==> src/rtl/ascii_pkg.sv <==
// Shared types and constants for the ASCII-art glyph scheduler.
//   sched_state_e : scheduler FSM states
//   GLYPH_W/ROW_W/N_ROWS/IDX_W : glyph ROM geometry
//   luma2idx()    : maps the top luminance nibble to a glyph index
package ascii_pkg;

  localparam int unsigned GLYPH_W = 256;
  localparam int unsigned ROW_W   = 16;
  localparam int unsigned N_ROWS  = 16;
  localparam int unsigned IDX_W   = 4;

  typedef enum logic [2:0] {
    StIdle,
    StWrite,
    StRdIssue,
    StRdCapt,
    StEmit
  } sched_state_e;

  // invert=1 maps dark tiles onto dense glyphs.
  function automatic logic [IDX_W-1:0] luma2idx(input logic [IDX_W-1:0] luma_msn,
                                                input logic             invert);
    return invert ? ~luma_msn : luma_msn;
  endfunction

endpackage

==> src/rtl/glyph_row_sel.sv <==
// Combinational 256-to-16 row mux over a glyph bitmap.
//   glyph_i    : 256-bit glyph, row 0 in the top 16 bits
//   row_idx_i  : row number 0..15, top first
//   row_data_o : selected 16-pixel row, bit15 = leftmost pixel
module glyph_row_sel
  import ascii_pkg::*;
(
  input  logic [GLYPH_W-1:0] glyph_i,
  input  logic [IDX_W-1:0]   row_idx_i,
  output logic [ROW_W-1:0]   row_data_o
);

  always_comb begin
    row_data_o = '0;
    for (int r = 0; r < N_ROWS; r++) begin
      if (row_idx_i == IDX_W'(r)) begin
        row_data_o = glyph_i[GLYPH_W-1-ROW_W*r -: ROW_W];
      end
    end
  end

endmodule

==> src/rtl/ascii_glyph_sched.sv <==
// Glyph ROM controller/arbiter: maps one luminance sample per tile to a glyph,
// reads it from the 1-cycle-latency ROM and streams it as 16 rows over a
// valid/ready handshake. CPU glyph writes share the ROM port and win in idle.
//   clk, rst_n                 : clock, synchronous active-low reset
//   luma_valid/luma/luma_ready : tile luminance input handshake
//   cpu_wr_req/addr/data/ack   : CPU glyph write request, ack is a 1-cycle pulse
//   rom_addr/rom_w_en/rom_wdata: registered ROM controls
//   rom_data                   : ROM read data, valid 1 cycle after address sampled
//   row_valid/row_ready/row_data/row_idx/row_last : glyph row output stream
module ascii_glyph_sched
  import ascii_pkg::*;
#(
  parameter int unsigned LUMA_W = 8,
  parameter int unsigned INVERT = 0
) (
  input  logic              clk,
  input  logic              rst_n,
  input  logic              luma_valid,
  input  logic [LUMA_W-1:0] luma,
  output logic              luma_ready,
  input  logic              cpu_wr_req,
  input  logic [3:0]        cpu_wr_addr,
  input  logic [255:0]      cpu_wr_data,
  output logic              cpu_wr_ack,
  output logic [3:0]        rom_addr,
  output logic              rom_w_en,
  output logic [255:0]      rom_wdata,
  input  logic [255:0]      rom_data,
  output logic              row_valid,
  input  logic              row_ready,
  output logic [15:0]       row_data,
  output logic [3:0]        row_idx,
  output logic              row_last
);

  sched_state_e       state_q, state_d;
  logic [IDX_W-1:0]   rom_addr_q, rom_addr_d;
  logic               rom_w_en_q, rom_w_en_d;
  logic [GLYPH_W-1:0] rom_wdata_q, rom_wdata_d;
  logic               ack_q, ack_d;
  logic               row_valid_q, row_valid_d;
  logic [IDX_W-1:0]   row_idx_q, row_idx_d;
  logic [GLYPH_W-1:0] glyph_q, glyph_d;

  always_comb begin
    state_d     = state_q;
    rom_addr_d  = rom_addr_q;
    rom_w_en_d  = 1'b0;
    rom_wdata_d = rom_wdata_q;
    ack_d       = 1'b0;
    row_valid_d = row_valid_q;
    row_idx_d   = row_idx_q;
    glyph_d     = glyph_q;

    unique case (state_q)
      StIdle: begin
        // CPU writes take priority; a concurrent luma sample is left pending.
        if (cpu_wr_req) begin
          rom_addr_d  = cpu_wr_addr;
          rom_wdata_d = cpu_wr_data;
          rom_w_en_d  = 1'b1;
          ack_d       = 1'b1;
          state_d     = StWrite;
        end else if (luma_valid) begin
          rom_addr_d = luma2idx(luma[LUMA_W-1 -: IDX_W], INVERT != 0);
          state_d    = StRdIssue;
        end
      end
      StWrite: begin
        state_d = StIdle;
      end
      StRdIssue: begin
        // ROM samples rom_addr on this edge.
        state_d = StRdCapt;
      end
      StRdCapt: begin
        glyph_d     = rom_data;
        row_idx_d   = '0;
        row_valid_d = 1'b1;
        state_d     = StEmit;
      end
      StEmit: begin
        if (row_valid_q && row_ready) begin
          if (row_idx_q == IDX_W'(N_ROWS - 1)) begin
            row_valid_d = 1'b0;
            state_d     = StIdle;
          end else begin
            row_idx_d = row_idx_q + 1'b1;
          end
        end
      end
      default: begin
        state_d = StIdle;
      end
    endcase
  end

  always_ff @(posedge clk) begin
    if (!rst_n) begin
      state_q     <= StIdle;
      rom_addr_q  <= '0;
      rom_w_en_q  <= 1'b0;
      rom_wdata_q <= '0;
      ack_q       <= 1'b0;
      row_valid_q <= 1'b0;
      row_idx_q   <= '0;
      glyph_q     <= '0;
    end else begin
      state_q     <= state_d;
      rom_addr_q  <= rom_addr_d;
      rom_w_en_q  <= rom_w_en_d;
      rom_wdata_q <= rom_wdata_d;
      ack_q       <= ack_d;
      row_valid_q <= row_valid_d;
      row_idx_q   <= row_idx_d;
      glyph_q     <= glyph_d;
    end
  end

  glyph_row_sel u_row_sel (
    .glyph_i    (glyph_q),
    .row_idx_i  (row_idx_q),
    .row_data_o (row_data)
  );

  assign luma_ready = (state_q == StIdle) && !cpu_wr_req;
  assign rom_addr   = rom_addr_q;
  assign rom_w_en   = rom_w_en_q;
  assign rom_wdata  = rom_wdata_q;
  assign cpu_wr_ack = ack_q;
  assign row_valid  = row_valid_q;
  assign row_idx    = row_idx_q;
  assign row_last   = row_valid_q && (row_idx_q == IDX_W'(N_ROWS - 1));

endmodule

==> config.mk <==
export PLATFORM = asap7
export DESIGN_NAME = ascii_glyph_sched
export DESIGN_NICKNAME = d
export VERILOG_FILES = /design/src/rtl/ascii_pkg.sv /design/src/rtl/glyph_row_sel.sv /design/src/rtl/ascii_glyph_sched.sv
export SDC_FILE = /design/constraint.sdc
export NUM_CORES = 1
export LEC_CHECK = 0
export BUFFER_PORTS_ARGS = -buffer_cell BUFx3_ASAP7_75t_R
export CAP_MARGIN = 40
export CORE_MARGIN = 1
export CORE_UTILIZATION = 25
export CORNER = BC
export CTS_BUF_LIST = BUFx16f_ASAP7_75t_R
export DETAILED_ROUTE_END_ITERATION = 8
export GPL_TIMING_DRIVEN = 0
export HOLD_SLACK_MARGIN = 6.0
export PLACE_DENSITY_LB_ADDON = 0.05
export SETUP_SLACK_MARGIN = 40.0
export SLEW_MARGIN = 40
export SYNTH_ARGS = -nofsm -noshare
export SYNTH_HDL_FRONTEND = slang
export SYNTH_HIERARCHICAL = 1
export SYNTH_MINIMUM_KEEP_SIZE = 0
export SYNTH_SLANG_ARGS = --single-unit
==> constraint.sdc <==
# times in ps, capacitances in fF
create_clock -name clk -period 390 [get_ports clk]
set_input_delay 19.5 -clock clk [delete_from_list [all_inputs] [get_ports clk]]
set_output_delay 19.5 -clock clk [all_outputs]
set_load 10 [all_outputs]
==> metrics list, run 1 <==
* Net switching component of the power: 1.64 mW
- Dividing the detail-routed wire length by the instance count gives 2.67 um.
- Synthesis produced a netlist with a net count of 3196.
* Number of sinks handled by clock tree synthesis: 525
* Vias post-DR: 34.0k
- Finished layout cell area: 534 um^2
- The count of nets left with antenna violations once routing finished came out at 0.
- Max capacitance violation total: 0
- Vias/cell: 6.47
- Internal power comes to 3.76 mW.
* RePlAce Congestion: 0.590
- The worst setup path is captured at an output pin.
- Arrival time of the worst setup path: 322 ps
- Synthesis produced 2667 cells.
- Instance area at placement: 419 um^2
* Part of the Yosys area used for sequential elements: 45.3%
- Switching share of total power: 30.3%
- Area growth from synthesis to layout: 58.0%
- Port Buffers: 807
- Tracing the worst setup path back leads to its startpoint at row_idx[2]$_SDFFE_PN0P_.
- First-pass GRT wire length: 19100 um
* Count of yosys warnings during synthesis: 33
- The netlist uses 34 different library cells.
* Area of all sequential standard cells: 153 um^2
- Number of max-slew violations in the final report: 0
- The run finished with clean final reports.
- Timing would allow up to 2930 MHz.
- IO Pins: 814
- In this run the worst hold path is classified as in2reg.
* Post-route minimum period: 341 ps
- TritonCTS built the clock tree.
- In this run the clock root is driven by a BUFx16f_ASAP7_75t_R.
* Area of the core region: 1340 um^2
- Area share of the largest cell type after synthesis: 45.3%
- The worst setup path is launched from a flop.
- The filler cells instantiated in the layout total 7095.
- Insertion delay of the later-clocked pin in the worst-skew pair: 69 ps
* Maximum clock path buffer count: 3
- The clock network burns 29.6% of the power.
- In this run the cell area of the synthesized design comes to 338 um^2.
- Number of rows in the core area: 135
* Reg power frac: 41.8%
- Die ar.: 1500 um^2
- DRC viols: 0
- Detailed Place HPWL: 11200 um
- Floorplan die width: 38.8 um
* Layout cell share with drive strength beyond 1: 74.0%
- Placement-stage worst setup slack: 65.9 ps
- Clock-pin slew was measured on the worst setup and hold paths at 16 ps.
- Starting density of the core: 25.3%
- Setup slack after layout: 48.5 ps
* Total Routed Length: 14000 um
- Setup-failing EPs final: 0
- In this run the worst path has a maximum fanout of 8.
* GRT overflow: 0
- Multi-input combinational cell area: 144 um^2
- Maximum clock skew at final layout: 7.64 ps
- The count of endpoints failing hold in the final timing report came to 0.
* Power density relative to cell area: 10100 nW/um^2
- Chip height: 38.8 um
- After layout, the worst path uses 87.6% of the clock period.
- Slew HR: 82.5%
- Setup repair after global routing missed its margin: true
* Via count of the first global-routing pass: 29.8k
- The first detailed-routing pass ran for 5 iterations.
- Counting the buffers created by CTS gives 31.
* Syn_area_per_cell: 0.127 um^2
- By startpoint and endpoint, the worst setup path is classified as reg2out.
- Top cell type by total area after synthesis: DFFHQNx1_ASAP7_75t_R
- Setup total negative slack on the finished layout was measured at 0 ps.
- Number of synthesized register bits: 525
* Leading post-synthesis cells by cell area: DFFHQNx1_ASAP7_75t_R (45%), OA211x2_ASAP7_75t_R (19%), OR2x2_ASAP7_75t_R (13%)
* Total Routing Usage GR: 10.6%
- VDD sags by at most 4.60 mV.
- Number of levels in the clock H-tree: 1
- The final layout contains 5419 nets.
* Reg-to-Reg Start: state_q[2]$_SDFFE_PN0P_
* Largest net degree at the start of global routing: 24
* Startpoint of the worst hold path: rom_data[156]
* Antenna diode count: 0
* Gate power share: 28.5%
* Number of DRC markers after the initial detailed-route iteration: 562
- At the worst endpoint, the required time is 371 ps.
- Static leakage: 397 nW
- For the pin with the worst max-slew slack, the measured transition is 56.1 ps.
-- worst paths after layout --
check | to | slack, ps | cells past startpoint
max reg2reg | glyph_q[56]$_SDFFE_PN0P_ | 162 | 9
min | glyph_q[156]$_SDFFE_PN0P_ | 10 | 5
max | row_data[8] | 49 | 9
min reg2reg | glyph_q[33]$_SDFFE_PN0P_ | 51 | 2
-- sequential cells by signal (all words and copies together) (netlist names) --
register / flops
rom_wdata: 256
glyph_q: 256
cpu_wr_ack: 1
rom_addr: 4
state_q: 3
row_valid: 1
row_idx: 4
-- cell type report --
type                    count  share of cell area (%)
clock inverters            25                   0.396
well taps                 338                    1.84
flip-flops and latches    525                    28.7
plain buffers             215                    3.63
clock buffers              32                    1.92
repair buffers           2190                    32.2
multi-input cells        1394                    26.9
inverters                 533                    4.41
-- Yosys cell counts --
cell type             count
AND4x1_ASAP7_75t_R        7
AND2x2_ASAP7_75t_R       47
NAND2x2_ASAP7_75t_R       1
AO21x1_ASAP7_75t_R       90
NOR2x1_ASAP7_75t_R        9
OA21x2_ASAP7_75t_R       31
AND3x1_ASAP7_75t_R       21
AND3x4_ASAP7_75t_R        1
BUFx4f_ASAP7_75t_R        1
INVx1_ASAP7_75t_R       529
OA222x2_ASAP7_75t_R      10
AO22x1_ASAP7_75t_R       18
OR2x2_ASAP7_75t_R       515
BUFx6f_ASAP7_75t_R       30
AND3x2_ASAP7_75t_R        1
NAND3x1_ASAP7_75t_R       1
NAND2x1_ASAP7_75t_R       9
AOI21x1_ASAP7_75t_R       2
OAI21x1_ASAP7_75t_R       1
DFFHQNx1_ASAP7_75t_R    525
OA211x2_ASAP7_75t_R     541
AO221x1_ASAP7_75t_R      29
OA22x2_ASAP7_75t_R        2
INVx2_ASAP7_75t_R         4
AO32x1_ASAP7_75t_R       20
BUFx3_ASAP7_75t_R        35
AOI211x1_ASAP7_75t_R      2
BUFx2_ASAP7_75t_R       149
AND5x1_ASAP7_75t_R        1
OR3x2_ASAP7_75t_R         1
AND2x4_ASAP7_75t_R        1
OR4x1_ASAP7_75t_R        15
NOR2x2_ASAP7_75t_R        1
OR3x1_ASAP7_75t_R        17
-- through the flow --
stage | std cells | hold slack, ps | power [mW] | utilization, %
floorplan | 2667 | 30.6 | 3.13 | -
global placement | 3812 | 42.3 | 3.55 | 31.3
detailed placement | 3812 | 42.4 | 3.55 | 31.3
CTS | 4664 | -26.2 | 5.29 | 36.7
global route | 5252 | 5.44 | 5.53 | 39.9
finish | 5252 | 9.66 | 5.39 | 39.9
-- what timing repair did --
item,4_1_cts,5_1_grt
gates cloned,3,0
gates resized for setup,79,12
setup buffers,14,5
hold buffers,778,583
hold endpoints to repair,525,276
pin swaps,17,14
endpoints found under the setup margin,16,15
-- critical path: stages, from the launching register on --
cell and delay (ps):
DFFHQNx2_ASAP7_75t_R 50, INVx5_ASAP7_75t_R 16, NOR2x2_ASAP7_75t_R 13, BUFx6f_ASAP7_75t_R 17, OA211x2_ASAP7_75t_R 27, AO21x2_ASAP7_75t_R 22, OR4x1_ASAP7_75t_R 33, AO221x1_ASAP7_75t_R 29
AO21x1_ASAP7_75t_R 19, BUFx6f_ASAP7_75t_R 18
-- power by group through the flow --
stage	registers (mW)	logic (mW)	clock network (mW)
floorplan	2.32	0.809	0
global placement	2.32	1.23	0
detailed placement	2.32	1.23	0
CTS	2.26	1.41	1.62
global route	2.26	1.60	1.68
finish	2.26	1.54	1.60
-- per-layer routing --
| metal | vias up | share of wire [%] | global-route usage, % | routed length [um] |
|---|---|---|---|---|
| M6 | 0 | 0.050 | 0 | 7 |
| M5 | 4 | 6.4 | 4.95 | 902 |
| M3 | 1997 | 45 | 19.9 | 6350 |
| M1 | 13200 | - | - | - |
| M4 | 517 | 10 | 5.29 | 1450 |
| M2 | 18200 | 38 | 22.2 | 5320 |
| M7 | - | 0 | 0 | 0 |
-- layout by cell type, fill, tap and decap left out, drive strengths merged --
master / instances
NAND3: 1
AO22: 18
AOI21: 2
NAND2: 10
AO221: 29
OR3: 18
INV: 557
OAI21: 1
OR2: 515
DFFHQN: 525
OR4: 15
OA211: 541
OA21: 31
OA22: 2
AND3: 23
AOI211: 2
AND4: 7
OA222: 10
AND5: 1
NOR2: 10
AND2: 48
BUF: 2437
CKINVDC: 1
AO21: 90
AO32: 20
-- cells by family (layout without fill, tap and decap cells) --
logic type,after synthesis,after routing,synth area share [%]
AO/OA/AOI/OAI,746,746,25.4
buffers and inverters,748,2995,12.4
AND/OR/NAND/NOR,648,648,17.0
flip-flops,525,525,45.3
Note: power is estimated with default switching activity, not from simulation.
==> inputs of run 2 (changes only) <==
--- a/config.mk
+++ b/config.mk
@@ -15,3 +15,2 @@
 export GPL_TIMING_DRIVEN = 0
-export HOLD_SLACK_MARGIN = 6.0
 export PLACE_DENSITY_LB_ADDON = 0.05
==> constraint.sdc (replaced) <==
# times in ps, capacitances in fF
create_clock -name clk -period 390 [get_ports clk]
set_input_delay 39 -clock clk [delete_from_list [all_inputs] [get_ports clk]]
set_output_delay 39 -clock clk [all_outputs]
set_load 10 [all_outputs]
==> run 2 against run 1 <==
Routed wire length is 3.0% lower. Register-to-register slack improved by 23 ps. Clock-buffer cell count unchanged. Critical path type unchanged.
==> metrics list, run 2 (synthesized netlist as in run 1, its figures left out) <==
- The run finished with clean final reports.
- The number of maximum-capacitance violations came to 0 (unchanged).
- The library cells used most frequently in the layout, excluding fill and tap cells, are BUFx3_ASAP7_75t_R (857), BUFx2_ASAP7_75t_R (586), OA211x2_ASAP7_75t_R (541).
* First-pass GRT wire length: 18700 um (-1.8%)
- Kind of end point of the critical path: output pin
- The per-cell routed wire length came to 3.12 um (+17%).
- The power density over the cells came to 11000 nW/um^2 (+9.2%).
* GRT overflow: 0 (unchanged)
- Area growth from synthesis to layout: 39.2%
- The total wirelength of the detailed-routed design came to 13600 um (-3.0%).
- The placer's final routability congestion estimate was 0.590 (unchanged).
- Area of all sequential standard cells: 153 um^2 (unchanged)
- WP buf/inv: 4 (+1)
* Largest delay share family, worst path: compound AO/OA/AOI/OAI gates
- Number of rows in the core area: 135 (unchanged)
- By startpoint and endpoint, the worst setup path is classified as reg2out.
* Finished layout cell area: 471 um^2 (-12%)
- The worst hold margin came to 6.94 ps (-2.72 ps).
- Via count of the first global-routing pass: 28.3k (-5.1%)
- Net count, final: 4526 (-16%)
- Required time of the critical path: 351 ps (-20 ps)
* IO Pins: 814 (unchanged)
* Number of max-slew violations in the final report: 0 (unchanged)
- The fraction of final layout cells sized beyond drive strength 1 was 68.4% (-5.6 points).
* Post-Route Setup TNS: 0 ps (unchanged)
- Number of nets with antenna violations after detailed routing: 0 (unchanged)
* Setup repair after global routing missed its margin: true
- The combined global-route utilization of all metal layers was 10.4% (-0.17 points).
- The die span in x came to 38.8 um (unchanged).
- The number of I/O port buffers is 807 (unchanged).
* Filler-free cell count of the finished design: 4359 (-17%)
- Switching share of total power: 30.5% (+0.18 points)
* Vias post-DR: 29.9k (-12%)
* Insertion delay of the later-clocked pin in the worst-skew pair: 68 ps (about the same)
- Critical path's largest stage delay: 48 ps (-2 ps)
- Commonest non-fill, non-tap cell in the layout: BUFx3_ASAP7_75t_R
- Number of buffers inserted during clock tree synthesis: 31 (unchanged)
- Slew HR: 82.6% (+0.14 points)
* Cell with the largest stage delay on the worst path: DFFHQNx2_ASAP7_75t_R
- The standby leakage power was 350 nW (-12%).
- Post-route minimum period: 361 ps (+19.9 ps)
- List of cells traversed by the critical path: INVx5 -> BUFx6f -> BUFx6f -> OA211x2 -> AO21x2 -> OR4x1 -> AO221x1 -> AO21x1 -> BUFx6f
- Clock tree from TritonCTS: done
- The area used by multi-input combinational logic came to 144 um^2 (+0.26%).
* Critical path startpoint: row_idx[0]$_SDFFE_PN0P_
- The maximum count of clock buffers along a single path is 3 (unchanged).
- Buffer cell driving the clock tree root: BUFx16f_ASAP7_75t_R
- The maximum net fanout on the critical path is 10 (+2).
- The transition time of the tightest slew-check pin came to 55.7 ps (-0.435 ps).
- The worst register-to-register path begins at state_q[2]$_SDFFE_PN0P_.
- The detailed placement HPWL came to 11200 um (unchanged).
- The internal power component came to 3.61 mW (-4.0%).
* Initial DRT Pass Iterations: 4 (-1)
* M3 Routed Length: 5900 um (-7.1%)
* Vias/cell: 6.86 (+6.0%)
- The switching power of the nets is 1.58 mW (-3.2%).
* Util after Layout: 35.2% (-4.8 points)
- The pin count of the biggest net entering global routing was 24 (unchanged).
* Startpoint of the worst hold path: rom_data[248]
- The count of final setup violators came to 0 (unchanged).
* M2 WL: 5300 um (-0.36%)
- Gate power share: 25.8% (-2.7 points)
- Routed wire length on M4: 1430 um (-1.4%)
* Chip height: 38.8 um (unchanged)
- Arrival time of the worst setup path: 322 ps (about the same)
* Antenna diode count: 0 (unchanged)
- Highest Clock Rate: 2770 MHz (-5.5%)
- Relative contribution of the clock network to total power: 30.8% (+1.2 points)
- The relative contribution of sequential cells to total power came to 43.5% (+1.7 points).
- The maximum vdd drop came to 4.61 mV (+0.31%).
- Placement-stage worst setup slack: 46.4 ps (-19.5 ps)
- Tcrit/Tclk final: 92.7% (+5.1 points)
* Filler cell count in the final layout: 6626 (-6.6%)
- Instance area at placement: 419 um^2 (unchanged)
- The number of placed instances with taps included was 3812 (unchanged).
- Maximum clock skew at final layout: 6.87 ps (-0.769 ps)
* DRC viols: 0 (unchanged)
- Area of the core region: 1340 um^2 (unchanged)
- The initial detailed-routing violation count was 505 (-10%).
* Clock-pin slew of the registers on the worst-case setup and hold paths: 15 ps (about the same)
- The minimum setup slack in the final design came to 28.6 ps (-19.9 ps).
* Nature of the critical path startpoint: flop
* Most Frequent Cell on Critical Path: BUFx6f_ASAP7_75t_R
- The full die area came to 1500 um^2 (unchanged).
* Type of the most critical hold path: in2reg
- The count of endpoints failing hold in the final timing report is 0 (unchanged).
- The overall power of the completed layout was 5.19 mW (-3.8%).
* Starting density of the core: 25.3% (unchanged)
- The total number of H-tree levels is 1 (unchanged).
- The total number of clock tree sinks was 525 (unchanged).
-- run 2: what timing repair did --
action / 4_1_cts / 5_1_grt
pin swaps: 36 / 18
cloned: 5 / 1
endpoints found under the hold margin: 451 / 0
setup buffers: 23 / 4
hold buffers: 457 / 0
gates resized for setup: 125 / 12
setup endpoints to repair: 16 / 16
-- run 2: per-layer routing --
metal	global-route usage, %	vias to the layer above
M4	4.78	512
M6	0	2
M7	0	-
M2	22.6	16100
M1	-	11500
M3	19.5	1793
M5	4.54	5
-- run 2: final cells by class --
class | count | area share, %
buffer | 215 | 4.22
tap | 338 | 2.09
clock inverter | 25 | 0.449
timing repair buffer | 1296 | 22.9
multi-input combinational | 1395 | 30.6
clock buffer | 32 | 2.18
inverter | 533 | 5.02
sequential | 525 | 32.5
-- run 2: final timing paths --
path	end	slack, ps	cells past startpoint
setup / recovery	row_data[8]	29	9
hold / removal	glyph_q[248]$_SDFFE_PN0P_	7	3
setup reg to reg	glyph_q[61]$_SDFFE_PN0P_	185	7
hold reg to reg	glyph_q[36]$_SDFFE_PN0P_	51	2
-- run 2: power by group through the flow --
| stage | registers [mW] | logic [mW] | clock network (mW) |
|---|---|---|---|
| after detailed placement | 2.32 | 1.23 | 0 |
| after floorplan | 2.32 | 0.809 | 0 |
| after global placement | 2.32 | 1.23 | 0 |
| after global routing | 2.26 | 1.39 | 1.68 |
| after CTS | 2.26 | 1.35 | 1.62 |
| final | 2.26 | 1.34 | 1.60 |
-- run 2: worst reg2reg max path: cells and delay by family, from the launching register on --
family                 cells  stage delay, ps
and+or+nand+nor            2              58
DFF                        1              39
AOI/OAI and AO/OA          1              25
buffers and inverters      4              79
==> inputs of run 3 (changes only) <==
- SETUP_SLACK_MARGIN: 40.0 -> default
==> run 3 against run 2 <==
Maximum frequency shrank 4.3%. Worst hold slack gained 0.11 ps. Die area is the same. Power is essentially flat. Clock-buffer cell count is the same. Critical endpoint is now row_data[10]. Largest cell class unchanged. Largest power group unchanged.
==> metrics list, run 3 (synthesized netlist as in run 1, its figures left out) <==
- Outcome: completed
* Net switching component of the power: 1.58 mW (about the same)
* Commonest non-fill, non-tap cell in the layout: BUFx3_ASAP7_75t_R
- Number of rows in the core area: 135 (unchanged)
- Worst-path fanout max: 10 (unchanged)
- The post-route fraction of the period consumed by the critical path was 96.8% (+4.1 points).
- The placer's final routability congestion estimate is 0.590 (unchanged).
- First-pass GRT wire length: 18600 um (-0.67%)
- The internal reg-to-reg setup slack was 185 ps (about the same).
- The routed length on M2 is 5280 um (-0.42%).
- The final standard cell count with taps included and fillers excluded is 4329 (-0.69%).
* Insertion delay of the later-clocked pin in the worst-skew pair: 68 ps (about the same)
- M2 is the most crowded layer.
- Detailed Place HPWL: 11200 um (unchanged)
- Hold depth: 3 (unchanged)
- Maximum clock path buffer count: 3 (unchanged)
* Routed wire length on M4: 1420 um (-0.28%)
* Kind of end point of the critical path: output pin
* Total power: 5.19 mW (about the same)
- Destination of the worst hold path: glyph_q[248]$_SDFFE_PN0P_
* M3 Routed Length: 5840 um (-0.98%)
- The global-route congestion overflow total is 0 (unchanged).
* Antenna diode count: 0 (unchanged)
* Relative contribution of the clock network to total power: 30.8% (about the same)
- The M2 usage in global routing was 22.5% (-0.15 points).
* Total Routing Usage GR: 10.4% (-0.063 points)
- Number of buffers inserted during clock tree synthesis: 31 (unchanged)
- The final design instance area without fill came to 465 um^2 (-1.2%).
- Number of hold violations in the final report: 0 (unchanged)
- The total negative setup slack is 0 ps (unchanged).
- The transition time of the tightest slew-check pin was 55.8 ps (+0.0524 ps).
- Reg power frac: 43.5% (about the same)
* Highest Clock Rate: 2650 MHz (-4.3%)
* M4 routing resource usage after global routing: 4.79% (+0.010 points)
* Max capacitance violation total: 0 (unchanged)
- The fraction of final layout cells sized beyond drive strength 1 was 67.7% (-0.69 points).
- Clock-pin slew of the registers on the worst-case setup and hold paths: 16 ps (about the same)
- The total number of clock tree sinks was 525 (unchanged).
- The cell sitting at the root of the clock tree is a BUFx16f_ASAP7_75t_R.
- The worst setup path is launched from a flop.
* Floorplan die width: 38.8 um (unchanged)
* Number of levels in the clock H-tree: 1 (unchanged)
- The number of detailed-route iterations in the first pass was 4 (unchanged).
- Chip height: 38.8 um (unchanged)
* Via count of the first global-routing pass: 28.1k (-0.65%)
- Cell with the largest stage delay on the worst path: DFFHQNx2_ASAP7_75t_R
- Static leakage: 340 nW (-2.8%)
- Maximum clock skew at final layout: 6.86 ps (-0.0148 ps)
- Starting density of the core: 25.3% (unchanged)
- Area growth from synthesis to layout: 37.5%
* Power density relative to cell area: 11200 nW/um^2 (+1.2%)
- The logic gate share of total power is 25.7% (about the same).
* Placement-stage worst setup slack: 46.4 ps (unchanged)
- The cell depth of the worst flop-to-flop path is 6 (-1).
- Traced cell by cell, the critical path runs through INVx3 -> BUFx4f -> NOR2x1 -> BUFx2 -> AO32x1 -> OR4x1 -> OA211x2 -> OA22x2 -> BUFx3.
- The time the worst path needs with I/O delays and setup was 377 ps (+16.1 ps).
* Setup slack after layout: 12.5 ps (-16.1 ps)
- The internal power component is 3.60 mW (about the same).
- Die ar.: 1500 um^2 (unchanged)
* Number of nets with antenna violations after detailed routing: 0 (unchanged)
* Post-Place Cells: 3812 (unchanged)
- The vias per cell is 6.85 (-0.19%).
* Area of the core region: 1340 um^2 (unchanged)
- The per-cell routed wire length was 3.12 um (about the same).
- The count of final setup violators is 0 (unchanged).
- Commonest non-fill, non-tap cells in the layout: BUFx3_ASAP7_75t_R (844), BUFx2_ASAP7_75t_R (606), OA211x2_ASAP7_75t_R (541)
- The count of pins on the block boundary is 814 (unchanged).
- DRC viols: 0 (unchanged)
* Critical path's largest stage delay: 48 ps (about the same)
- The data arrival time at the worst-slack endpoint was 338 ps (+16 ps).
- The required arrival time at the worst endpoint came to 351 ps (about the same).
- The endpoint identified for the worst register-to-register timing path is glyph_q[115]$_SDFFE_PN0P_.
- The layout net count came to 4496 (-0.66%).
* Largest net degree at the start of global routing: 24 (unchanged)
- Port Buffers: 807 (unchanged)
- The worst hold margin came to 7.05 ps (+0.115 ps).
* Setup repair after global routing missed its margin: false
- Startpoint of the worst hold path: rom_data[248]
* Total Routed Length: 13500 um (-0.67%)
- Largest voltage drop on the vdd net: 4.55 mV (-1.3%)
- The worst relative slew slack was 82.6% (about the same).
- Type of the most critical hold path: in2reg
* Worst Setup Path Type: reg2out
* Vias post-DR: 29.7k (-0.88%)
- Clock tree from TritonCTS: done
* Switching share of total power: 30.5% (about the same)
- The final count of pins violating max slew is 0 (unchanged).
- The initial detailed-routing violation count came to 482 (-4.6%).
* GR Util M3: 19.4% (-0.10 points)
* Reg-to-Reg Start: state_q[1]$_SDFFE_PN0P_
- The total cell area at the placement stage was 419 um^2 (unchanged).
- The share of the core filled with cells is 34.7% (-0.44 points).
* Filler cell count in the final layout: 6587 (-0.59%)
-- run 3: power groups by stage --
stage	Combinational [mW]	Sequential, mW	Clock, mW
floorplan	0.809	2.32	0
global placement	1.23	2.32	0
detailed placement	1.23	2.32	0
CTS	1.35	2.26	1.62
global route	1.39	2.26	1.68
finish	1.34	2.26	1.60
-- run 3: critical path: cells and delay by family, from the launching register on --
kind                   cells  cell delay, ps
flip-flops                 1              48
AND/OR/NAND/NOR            2              48
buffers and inverters      4              86
AO/OA/AOI/OAI              3              79
-- run 3: area by class of cell --
type                    count  area [um^2]  share of cell area (%)
repair buffers           1267          104                    22.4
clock inverters            25         2.11                   0.455
multi-input cells        1394          143                    30.8
plain buffers             215         18.4                    3.97
inverters                 533         23.5                    5.05
well taps                 338         9.86                    2.12
clock buffers              32         10.3                    2.21
flip-flops and latches    525          153                    32.9
-- run 3: timing repair --
item                                    in CTS  in global routing
resized for setup                           11                  4
hold buffers                               457                  0
setup buffers                                3                  0
endpoints found under the hold margin      451                  0
endpoints found under the setup margin      16                  4
pin swaps                                    0                  1
-- run 3: worst max path at each step --
stage	startpoint	to	slack (ps)	cells after the start
2_1_floorplan	row_idx[2]$_SDFFE_PN0P_	row_data[11]	76	8
3_3_place_gp	row_idx[0]$_SDFFE_PN0P_	row_data[2]	45	9
3_5_place_dp	row_idx[0]$_SDFFE_PN0P_	row_data[2]	46	9
4_1_cts	row_idx[2]$_SDFFE_PN0P_	row_data[6]	0.2	9
5_1_grt	row_idx[2]$_SDFFE_PN0P_	row_data[10]	0.05	8
6_report	row_idx[2]$_SDFFE_PN0P_	row_data[10]	13	9
-- run 3: layer usage --
layer  vias to the layer above  share of wire [%]
M7                           -                  0
M6                           0                  0
M5                           2                7.2
M4                         527                 11
M3                        1758                 43
M2                       16000                 39
M1                       11400                  -
